[config.mk]
export PLATFORM = ihp-sg13g2
export DESIGN_NAME = multi_debouncer
export DESIGN_NICKNAME = d
export VERILOG_FILES = /design/src/rtl/multi_debouncer.sv
export SDC_FILE = /design/constraint.sdc
export NUM_CORES = 1
export LEC_CHECK = 0
export ABC_CLOCK_PERIOD_IN_PS = 2100
export BUFFER_PORTS_ARGS = -buffer_cell sg13g2_buf_4
export CORE_UTILIZATION = 35
export DETAILED_ROUTE_END_ITERATION = 10
export SLEW_MARGIN = 20
export SYNTH_ARGS = -nofsm -noshare
export SYNTH_HDL_FRONTEND = slang
export SYNTH_SLANG_ARGS = --single-unit
[constraint.sdc]
create_clock -name i_clk -period 2.1 [get_ports i_clk]
set_input_delay 0.105 -clock i_clk [delete_from_list [all_inputs] [get_ports i_clk]]
set_output_delay 0.105 -clock i_clk [all_outputs]
set_load 0.01 [all_outputs]
[src/rtl/multi_debouncer.sv]
// Multi-channel switch debouncer: per-channel 2FF synchroniser, lockout or
// stable-window filter, registered rise/fall strobes and an optional long-press strobe.
module multi_debouncer #(
  parameter int unsigned      NCH         = 4,
  parameter int unsigned      TIME_PERIOD = 75000,
  parameter int unsigned      MODE        = 0,
  parameter logic [NCH-1:0]   ACTIVE_LOW  = {NCH{1'b0}},
  parameter int unsigned      HOLD_PERIOD = 0
) (
  input  logic           i_clk,
  input  logic           i_rst_n,
  input  logic [NCH-1:0] i_btn,
  output logic [NCH-1:0] o_debounced,
  output logic [NCH-1:0] o_rise,
  output logic [NCH-1:0] o_fall,
  output logic [NCH-1:0] o_long
);

  localparam int unsigned   TW   = (TIME_PERIOD > 1) ? $clog2(TIME_PERIOD) : 1;
  localparam logic [TW-1:0] TMAX = TW'(TIME_PERIOD - 1);

  // Inversion happens before the first flop so every later stage sees 1 = pressed.
  logic [NCH-1:0] r_sync1;
  logic [NCH-1:0] r_sync2;

  // NOTE: sequential state is always updated with <= so every flop samples
  // the pre-edge value of its inputs, regardless of statement order.
  always_ff @(posedge i_clk or negedge i_rst_n) begin
    if (!i_rst_n) begin
      r_sync1 <= '0;
      r_sync2 <= '0;
    end else begin
      r_sync1 <= i_btn ^ ACTIVE_LOW;
      r_sync2 <= r_sync1;
    end
  end

  for (genvar ch = 0; ch < NCH; ch++) begin : g_ch
    logic [TW-1:0] r_cnt;
    logic          r_deb;
    logic          r_rise;
    logic          r_fall;
    logic [TW-1:0] w_cnt_nxt;
    logic          w_deb_nxt;

    if (MODE == 0) begin : g_lockout
      // Counter is a down-counting hold-off timer armed on each accepted edge.
      // NOTE: every always_comb output gets a default first so no path
      // leaves it unassigned and no latch is inferred.
      always_comb begin
        w_cnt_nxt = r_cnt;
        w_deb_nxt = r_deb;
        if (r_cnt != '0) begin
          w_cnt_nxt = r_cnt - 1'b1;
        end else if (r_sync2[ch] != r_deb) begin
          w_deb_nxt = r_sync2[ch];
          w_cnt_nxt = TMAX;
        end
      end
    end else begin : g_stable
      // Counter measures how long the synchronised input has disagreed with the output.
      always_comb begin
        w_cnt_nxt = '0;
        w_deb_nxt = r_deb;
        if (r_sync2[ch] != r_deb) begin
          if (r_cnt == TMAX) begin
            w_deb_nxt = r_sync2[ch];
          end else begin
            w_cnt_nxt = r_cnt + 1'b1;
          end
        end
      end
    end

    always_ff @(posedge i_clk or negedge i_rst_n) begin
      if (!i_rst_n) begin
        r_cnt  <= '0;
        r_deb  <= 1'b0;
        r_rise <= 1'b0;
        r_fall <= 1'b0;
      end else begin
        r_cnt  <= w_cnt_nxt;
        r_deb  <= w_deb_nxt;
        r_rise <= w_deb_nxt & ~r_deb;
        r_fall <= ~w_deb_nxt & r_deb;
      end
    end

    assign o_debounced[ch] = r_deb;
    assign o_rise[ch]      = r_rise;
    assign o_fall[ch]      = r_fall;

    if (HOLD_PERIOD > 0) begin : g_long
      localparam int unsigned   HW   = $clog2(HOLD_PERIOD + 1);
      localparam logic [HW-1:0] HMAX = HW'(HOLD_PERIOD);

      logic [HW-1:0] r_hold;
      logic          r_long;

      // r_hold counts pressed cycles including the current one; saturation
      // guarantees a single o_long per press.
      always_ff @(posedge i_clk or negedge i_rst_n) begin
        if (!i_rst_n) begin
          r_hold <= '0;
          r_long <= 1'b0;
        end else if (!w_deb_nxt) begin
          r_hold <= '0;
          r_long <= 1'b0;
        end else if (r_hold != HMAX) begin
          r_hold <= r_hold + 1'b1;
          r_long <= (r_hold == HMAX - 1'b1);
        end else begin
          r_long <= 1'b0;
        end
      end

      assign o_long[ch] = r_long;
    end else begin : g_no_long
      assign o_long[ch] = 1'b0;
    end
  end

endmodule

Yosys cells after proc, flatten, opt, wreduce, memory -nomap -nowiden
Cells that the tools add are included.
- add/sub/neg operators: 4
- equality and inequality tests: 4
- mux-type cells: 16
- bitwise gates (word level): 16
- reductions and logical operators: 8
- operator list (kind ; count):
    17-bit two-way mux ; 8
    17-bit nonzero test ; 4
    17-bit by 1-bit subtractor with 17-bit output (second input constant) ; 4
    1-bit bitwise AND ; 8
    1-bit two-way mux ; 8
    1-bit NOT ; 8
    2-bit nonzero test ; 4
    1-bit inequality test ; 4
- bits in registers: 88
- output and inout port bits: 16

Depth between registers and ports, before layout
Gate-level depths: netlist (run 1).
- depth in word-level cells: 5
- gate-level depth with buffers: 5

Worst setup path before layout (run 1)
Ideal clock, no wire load.
- kind: reg2reg
- start: reg g_ch[1].r_cnt[0]
- end: reg g_ch[1].r_deb
- arrival time: 1.020 ns
- path slack: 0.958 ns
- cell stages (with the launch flop): 6
- buffers on the path: 1
- clock period less this slack: 1.142 ns
- cells stage by stage: dfrbpq_1 or4_1 buf_2 nand2b_2 nor3_2 mux2_1
- longest elaborated chain between the ends: 2
- ends and longest elaborated chain (item ; line ; source):
    start: declaration ; 39 ; logic [TW-1:0] r_cnt;
    start signal: assignment ; 82 ; r_cnt <= w_cnt_nxt;
    17-bit nonzero test ; 53 ; if (r_cnt != '0) begin
    1-bit two-way mux ; 53 ;
    end signal: assignment ; 83 ; r_deb <= w_deb_nxt;
    end: declaration ; 40 ; logic r_deb;
Every way passes these cells.
A chain may end at the register's enable or synchronous reset.

Worst setup path after layout (run 1)
- start: reg g_ch[2].r_cnt[2]
- end: reg g_ch[2].r_deb
- longest elaborated chain between the ends: 2
- ends and longest elaborated chain (item ; line):
    start: declaration ; 39
    start signal: assignment ; 82
    17-bit nonzero test ; 53
    1-bit two-way mux ; 53
    end signal: assignment ; 83
    end: declaration ; 40
Every way passes these cells.

==> results.py, run 1 <==
metrics = {
    "detailed_routing": {
        "wire_per_inst_um": 22.5,
        "ant_nets": 0,
        "vias_per_cell": 6.28,
        "first_pass_iters": 4,
        "wirelength_mm": 9.06,
        "drt_iter0_markers": 78,
        "vias": 2531,
        "route.detailed.drc": 0,
    },
    "clocking": {
        "cts_tree": "built",
        "clock-sinks": 88,
        "cts_buffers": 17,
        "clock_path_buffers": 2,
        "clock_latency_ps": 300,
        "htree_levels": 4,
        "clk_pin_slew_ps": 30,
        "cts_root_buffer": "buf_8",
    },
    "timing": {
        "relSlewSlack_pct": 85.0,
        "drv_fanout": 1,
        "fin_skew_ps": 12.0,
        "drv_slew": 0,
        "rsz0062_at_grt": "no",
        "period_minus_slack_ps": 1470,
        "setup-tns-final_ps": 0,
        "tightest_slew_ps": 376,
        "max_freq_mhz": 679,
        "setup_viol": 0,
        "final_hold_viol_count": 0,
        "min_period_over_period_pct": 70.1,
    },
    "power": {
        "p_per_area_nw_per_um2": 692,
        "cellLeakagePower_nw": 787,
        "ir_drop_mv": 4.90,
    },
    "yosys": {
        "synth_top_area_cell": "dfrbpq_1",
        "postSynthCellCount": 354,
        "synth_cell_type_count": 28,
        "syn_area_per_cell_sq_um": 20.1,
        "synth_area_sq_um": 7100,
        "ys_seq_area_share_pct": 60.7,
        "synth_seq_cells": 88,
        "synth_area_leaders": "dfrbpq_1 61%, nor2_1 4.6%, mux2_1 4.1%, a21oi_1 3.6%, o21ai_1 3.4%",
        "yosysWarnings": 1,
        "synth.top_cell.area_share_pct": 60.7,
    },
    "die": {
        "die_h_um": 177,
        "rows": 37,
        "dieArea_sq_um": 31500,
        "ios": 22,
        "tap_cells": 0,
        "coreArea_sq_um": 19900,
        "die_w_um": 177,
        "start_util_pct": 35.7,
    },
    "layout": {
        "finalNetCount": 403,
        "final_layout_size_suffix_gt1_share_pct": 12.4,
        "stdcell_count": 403,
        "post-route-util_pct": 41.3,
        "antenna_cells": 0,
        "area_growth_pct": 15.5,
        "final_cell_area_sq_um": 8200,
    },
    "global_route": {
        "globalRouteOverflowTotal": 0,
        "grt_pass1_wl_mm": 15.9,
        "antenna_found_initial": 0,
        "grt_pass1_vias": 2735,
        "top_usage_layer": "Metal2",
        "gr-usage-metal3_pct": 7.35,
        "grt.total_usage_pct": 4.33,
        "grt_max_degree": 17,
        "metal2_usage_pct": 10.2,
        "metal4_usage_pct": 0,
    },
    "status": {
        "status": "finished with violations",
        "violations": "fanout limit",
    },
    "placed_design": {
        "gp_congestion": 0.495,
        "detailed_place_hpwl_mm": 6.24,
        "port_buffers": 17,
        "placed_area_sq_um": 7340,
        "dp.cells": 374,
    },
    "setup_path": {
        "start_kind": "flop",
        "r2r_cells": 4,
        "crit_fanout": 8,
        "arrival_ps": 1650,
        "required_ps": 2280,
        "worstSetupEndpointType": "flop",
        "crit_type": "flop to flop",
    },
    "min_path": {
        "hold_path.class": "input pin to asynchronous set/reset pin",
    },
    "flow_run": {
        "maxCapViolCount": 0,
    },
}
## worst max-delay path: stages (launching register included)
cell and delay [ps]:
dfrbpq_1 210, nor4_2 230, nand3_1 390, nor3_2 310, mux2_1 220
## worst paths after layout
| path | startpoint | end | slack [ps] |
|---|---|---|---|
| worst max-delay path | g_ch[2].r_cnt[2]$_DFFE_PN0P_ | g_ch[2].r_deb$_DFF_PN0_ | 630 |
| worst min-delay path | i_rst_n | g_ch[0].r_cnt[12]$_DFFE_PN0P_ | 20 |
| worst max register to register | g_ch[2].r_cnt[2]$_DFFE_PN0P_ | g_ch[2].r_deb$_DFF_PN0_ | 630 |
| worst min register to register | r_sync1[1]$_DFF_PN0_ | r_sync2[1]$_DFF_PN0_ | 190 |
| max in group asynchronous | i_rst_n | g_ch[3].r_rise$_DFF_PN0_ | 1390 |
| min in group i_clk | r_sync1[1]$_DFF_PN0_ | r_sync2[1]$_DFF_PN0_ | 190 |
## flip-flops by register name, indices dropped and copies added, names as in the netlist
signal / cells
g_ch.r_cnt: 68
g_ch.r_deb: 4
g_ch.r_fall: 4
g_ch.r_rise: 4
r_sync1: 4
r_sync2: 4
## layer usage
metal	wire length, um	part of all wire [%]	up-vias
Metal5	0	0	-
Metal4	19	0.21	0
Metal3	4280	47	6
Metal2	4760	53	1156
Metal1	-	-	1369
## area by class of cell
class | count | area [sq um]
inverters | 1 | 5.44
multi-input cells | 242 | 2590
tie cells | 4 | 29.0
flip-flops and latches | 88 | 4310
clock buffers | 17 | 749
clock inverters | 8 | 43.5
repair buffers | 43 | 472
fillers | 1168 | 11700
## stage by stage
| stage | setup WS, ps | hold slack, ps | total power [mW] |
|---|---|---|---|
| final | 627 | 24.9 | 5.67 |
| after global routing | 472 | 13.1 | 5.94 |
| after CTS | 609 | 12.3 | 5.71 |
| after detailed placement | 614 | 184 | 4.02 |
| after global placement | 646 | 185 | 3.98 |
| after floorplan | 958 | 137 | 3.83 |
## timing repair
action	4_1_cts	5_1_grt
setup endpoints to repair	0	0
setup buffers	0	0
resized for setup	0	0
hold buffers	4	0
endpoints found under the hold margin	4	0
## Yosys cell counts
cell type / count
or2_2: 1
and2_1: 8
nor4_1: 11
or4_1: 3
inv_1: 1
nor2_1: 45
dfrbpq_1: 88
nand2b_1: 7
buf_1: 17
or3_2: 2
nor3_1: 6
nand3_1: 6
nor4_2: 6
nor2b_1: 14
buf_2: 2
buf_4: 3
or3_1: 14
xnor2_1: 9
or2_1: 9
nor3_2: 5
o21ai_1: 27
a21oi_1: 28
nand2_1: 9
or4_2: 1
xor2_1: 14
mux2_1: 16
tielo: 1
nand2b_2: 1
## placed cells by master, fill, tap and decap left out, types with 6 or more instances in the layout
master,netlist,layout
nor2_1,45,45
buf_1,17,22
dfrbpq_1,88,88
and2_1,8,8
a21oi_1,28,28
nor3_1,6,6
o21ai_1,27,27
or2_1,9,9
xor2_1,14,14
inv_1,1,9
buf_16,0,16
buf_4,3,17
nand2_1,9,9
nor4_1,11,11
mux2_1,16,16
nand2b_1,7,7
or3_1,14,14
xnor2_1,9,9
nand3_1,6,6
nor2b_1,14,14
nor4_2,6,6
## where the power goes
group / total [mW] / internal, mW / switching (mW)
Clock: 1.66 / 1.15 / 0.513
Combinational: 0.729 / 0.378 / 0.351
Sequential: 3.28 / 2.99 / 0.292
## cell families after synthesis
logic type | synth area share (%)
simple gates | 20.7
flops | 60.7
compound gates | 7.03
xor+xnor | 4.70
buf+inv | 2.68
mux | 4.09
other cells | 0.102
(Power assumes the default switching activity.)
==> inputs of run 2 (changes only) <==
ABC_CLOCK_PERIOD_IN_PS = 1240   (was 2100)
clock period = 1.24 ns   (was 2.1 ns; I/O delays follow)
==> results.py, run 2 (same netlist as run 1, synthesis figures left out) <==
metrics = {
    "timing": {
        "drv_fanout": 1,
        "min_period_over_period_pct": 93.8,
        "period_minus_slack_ps": 1160,
        "drv_slew": 0,
        "tightest_slew_ps": 219,
        "max_freq_mhz": 860,
        "fin_skew_ps": 4.32,
        "relSlewSlack_pct": 91.3,
        "final_hold_viol_count": 0,
        "setup_viol": 0,
    },
    "clocking": {
        "cts_tree": "built",
        "clock-sinks": 88,
        "cts_buffers": 17,
        "clk_pin_slew_ps": 30,
        "clock_path_buffers": 2,
        "htree_levels": 4,
        "clock_latency_ps": 290,
        "cts_root_buffer": "buf_8",
    },
    "die": {
        "coreArea_sq_um": 19900,
        "die_h_um": 177,
        "start_util_pct": 35.7,
        "dieArea_sq_um": 31500,
        "ios": 22,
        "rows": 37,
        "die_w_um": 177,
        "tap_cells": 0,
    },
    "setup_path": {
        "critical_path_buf_inv_count": 2,
        "crit_type": "flop to flop",
        "start_kind": "flop",
        "rrSetupSlack_ps": 80,
        "worst_path_max_delay_cell": "dfrbpq_1",
        "worstSetupEndpointType": "flop",
        "crit_family": "simple AND/OR/NAND/NOR gates",
        "required_ps": 1420,
        "r2r_cells": 6,
        "rr_endpoint": "g_ch[0].r_cnt[14]$_DFFE_PN0P_",
        "path_cells": "nor4_1, nand3_1, buf_4, buf_1, or3_1, mux2_1",
        "slowest_delay_ps": 210,
        "r2r-start": "g_ch[0].r_cnt[6]$_DFFE_PN0P_",
        "arrival_ps": 1340,
        "crit_fanout": 8,
    },
    "global_route": {
        "metal4_usage_pct": 0,
        "antenna_found_initial": 0,
        "grt_max_degree": 17,
        "grt_pass1_wl_mm": 16.0,
        "grt_pass1_vias": 2733,
        "top_usage_layer": "Metal2",
        "globalRouteOverflowTotal": 0,
        "grt.total_usage_pct": 4.45,
        "gr-usage-metal3_pct": 7.13,
        "metal2_usage_pct": 11.1,
    },
    "layout": {
        "register_area_sq_um": 4310,
        "post-route-util_pct": 42.4,
        "finalNetCount": 422,
        "fillCellCount": 1162,
        "area_growth_pct": 18.6,
        "final_layout_size_suffix_gt1_share_pct": 15.2,
        "multiInputGateArea_sq_um": 2610,
        "antenna_cells": 0,
        "top_register": "g_ch.r_cnt",
        "largest_reg_flops": 68,
        "most-common-layout-cells": "88 x dfrbpq_1, 45 x nor2_1, 29 x buf_1",
        "layout.cells.most_common": "dfrbpq_1",
    },
    "power": {
        "cellLeakagePower_nw": 775,
        "p_per_area_nw_per_um2": 1140,
        "ir_drop_mv": 9.55,
        "finalPower_mw": 9.64,
    },
    "placed_design": {
        "port_buffers": 17,
        "detailed_place_hpwl_mm": 6.50,
        "gp_congestion": 0.496,
    },
    "detailed_routing": {
        "vias_per_cell": 6.13,
        "metal4WireLength_um": 49,
        "ant_nets": 0,
        "first_pass_iters": 4,
        "wirelength_mm": 9.25,
        "route.detailed.drc": 0,
        "wire_per_inst_um": 21.9,
        "vias": 2586,
        "wl_metal3_mm": 4.18,
        "wl_metal2_mm": 5.02,
        "drt_iter0_markers": 140,
    },
    "status": {
        "status": "finished with violations",
        "violations": "fanout limit",
    },
    "flow_run": {
        "maxCapViolCount": 0,
    },
    "min_path": {
        "hold_path.class": "input pin to asynchronous set/reset pin",
    },
}
## run 2: changes by cell type in the layout (fill, tap and decap cells not counted), sizes merged
cell / delta
buf: +19
## run 2: final cells by class
cell class	count	share of cell area [%]
Sequential cell	88	51.2
Tie cell	4	0.345
Clock inverter	8	0.517
Multi-Input combinational cell	242	30.9
Clock buffer	17	8.90
Inverter	1	0.0646
Timing Repair Buffer	62	8.04
## run 2: worst max-delay path by stage
stage | from | end | depth (start not counted)
detailed placement | g_ch[3].r_cnt[0]$_DFFE_PN0P_ | g_ch[3].r_cnt[4]$_DFFE_PN0P_ | 6
CTS | g_ch[0].r_cnt[0]$_DFFE_PN0P_ | g_ch[0].r_cnt[15]$_DFFE_PN0P_ | 5
global placement | g_ch[3].r_cnt[6]$_DFFE_PN0P_ | g_ch[3].r_cnt[6]$_DFFE_PN0P_ | 6
global route | g_ch[0].r_cnt[0]$_DFFE_PN0P_ | g_ch[0].r_cnt[14]$_DFFE_PN0P_ | 6
finish | g_ch[0].r_cnt[6]$_DFFE_PN0P_ | g_ch[0].r_cnt[14]$_DFFE_PN0P_ | 6
floorplan | g_ch[1].r_cnt[0]$_DFFE_PN0P_ | g_ch[1].r_deb$_DFF_PN0_ | 5
## run 2: power breakdown
group	internal (mW)	switching [mW]
logic	0.656	0.615
clock network	1.95	0.857
registers	5.06	0.499
## run 2: timing repair
item / CTS / global route
hold endpoints to repair: 4 / 0
gates resized for setup: 0 / 7
hold buffers: 4 / 0
endpoints found under the setup margin: 0 / 33
setup buffers: 0 / 3
## run 2: through the flow
stage	setup WS [ps]	hold slack (ps)	cell area (sq um)	instances	TNS [ps]
after global placement	86.6	154	7500	390	0
final	77.0	109	8420	422	0
after global routing	-1.13	104	8420	422	-1.13
after CTS	27.2	101	8360	419	0
after floorplan	98.1	94.2	7120	357	0
after detailed placement	53.3	154	7500	390	0
## run 2: per-layer routing
layer / vias up / part of all wire [%]
Metal1: 1413 / -
Metal5: - / 0
Metal4: 0 / 0.53
Metal3: 14 / 45
Metal2: 1159 / 54
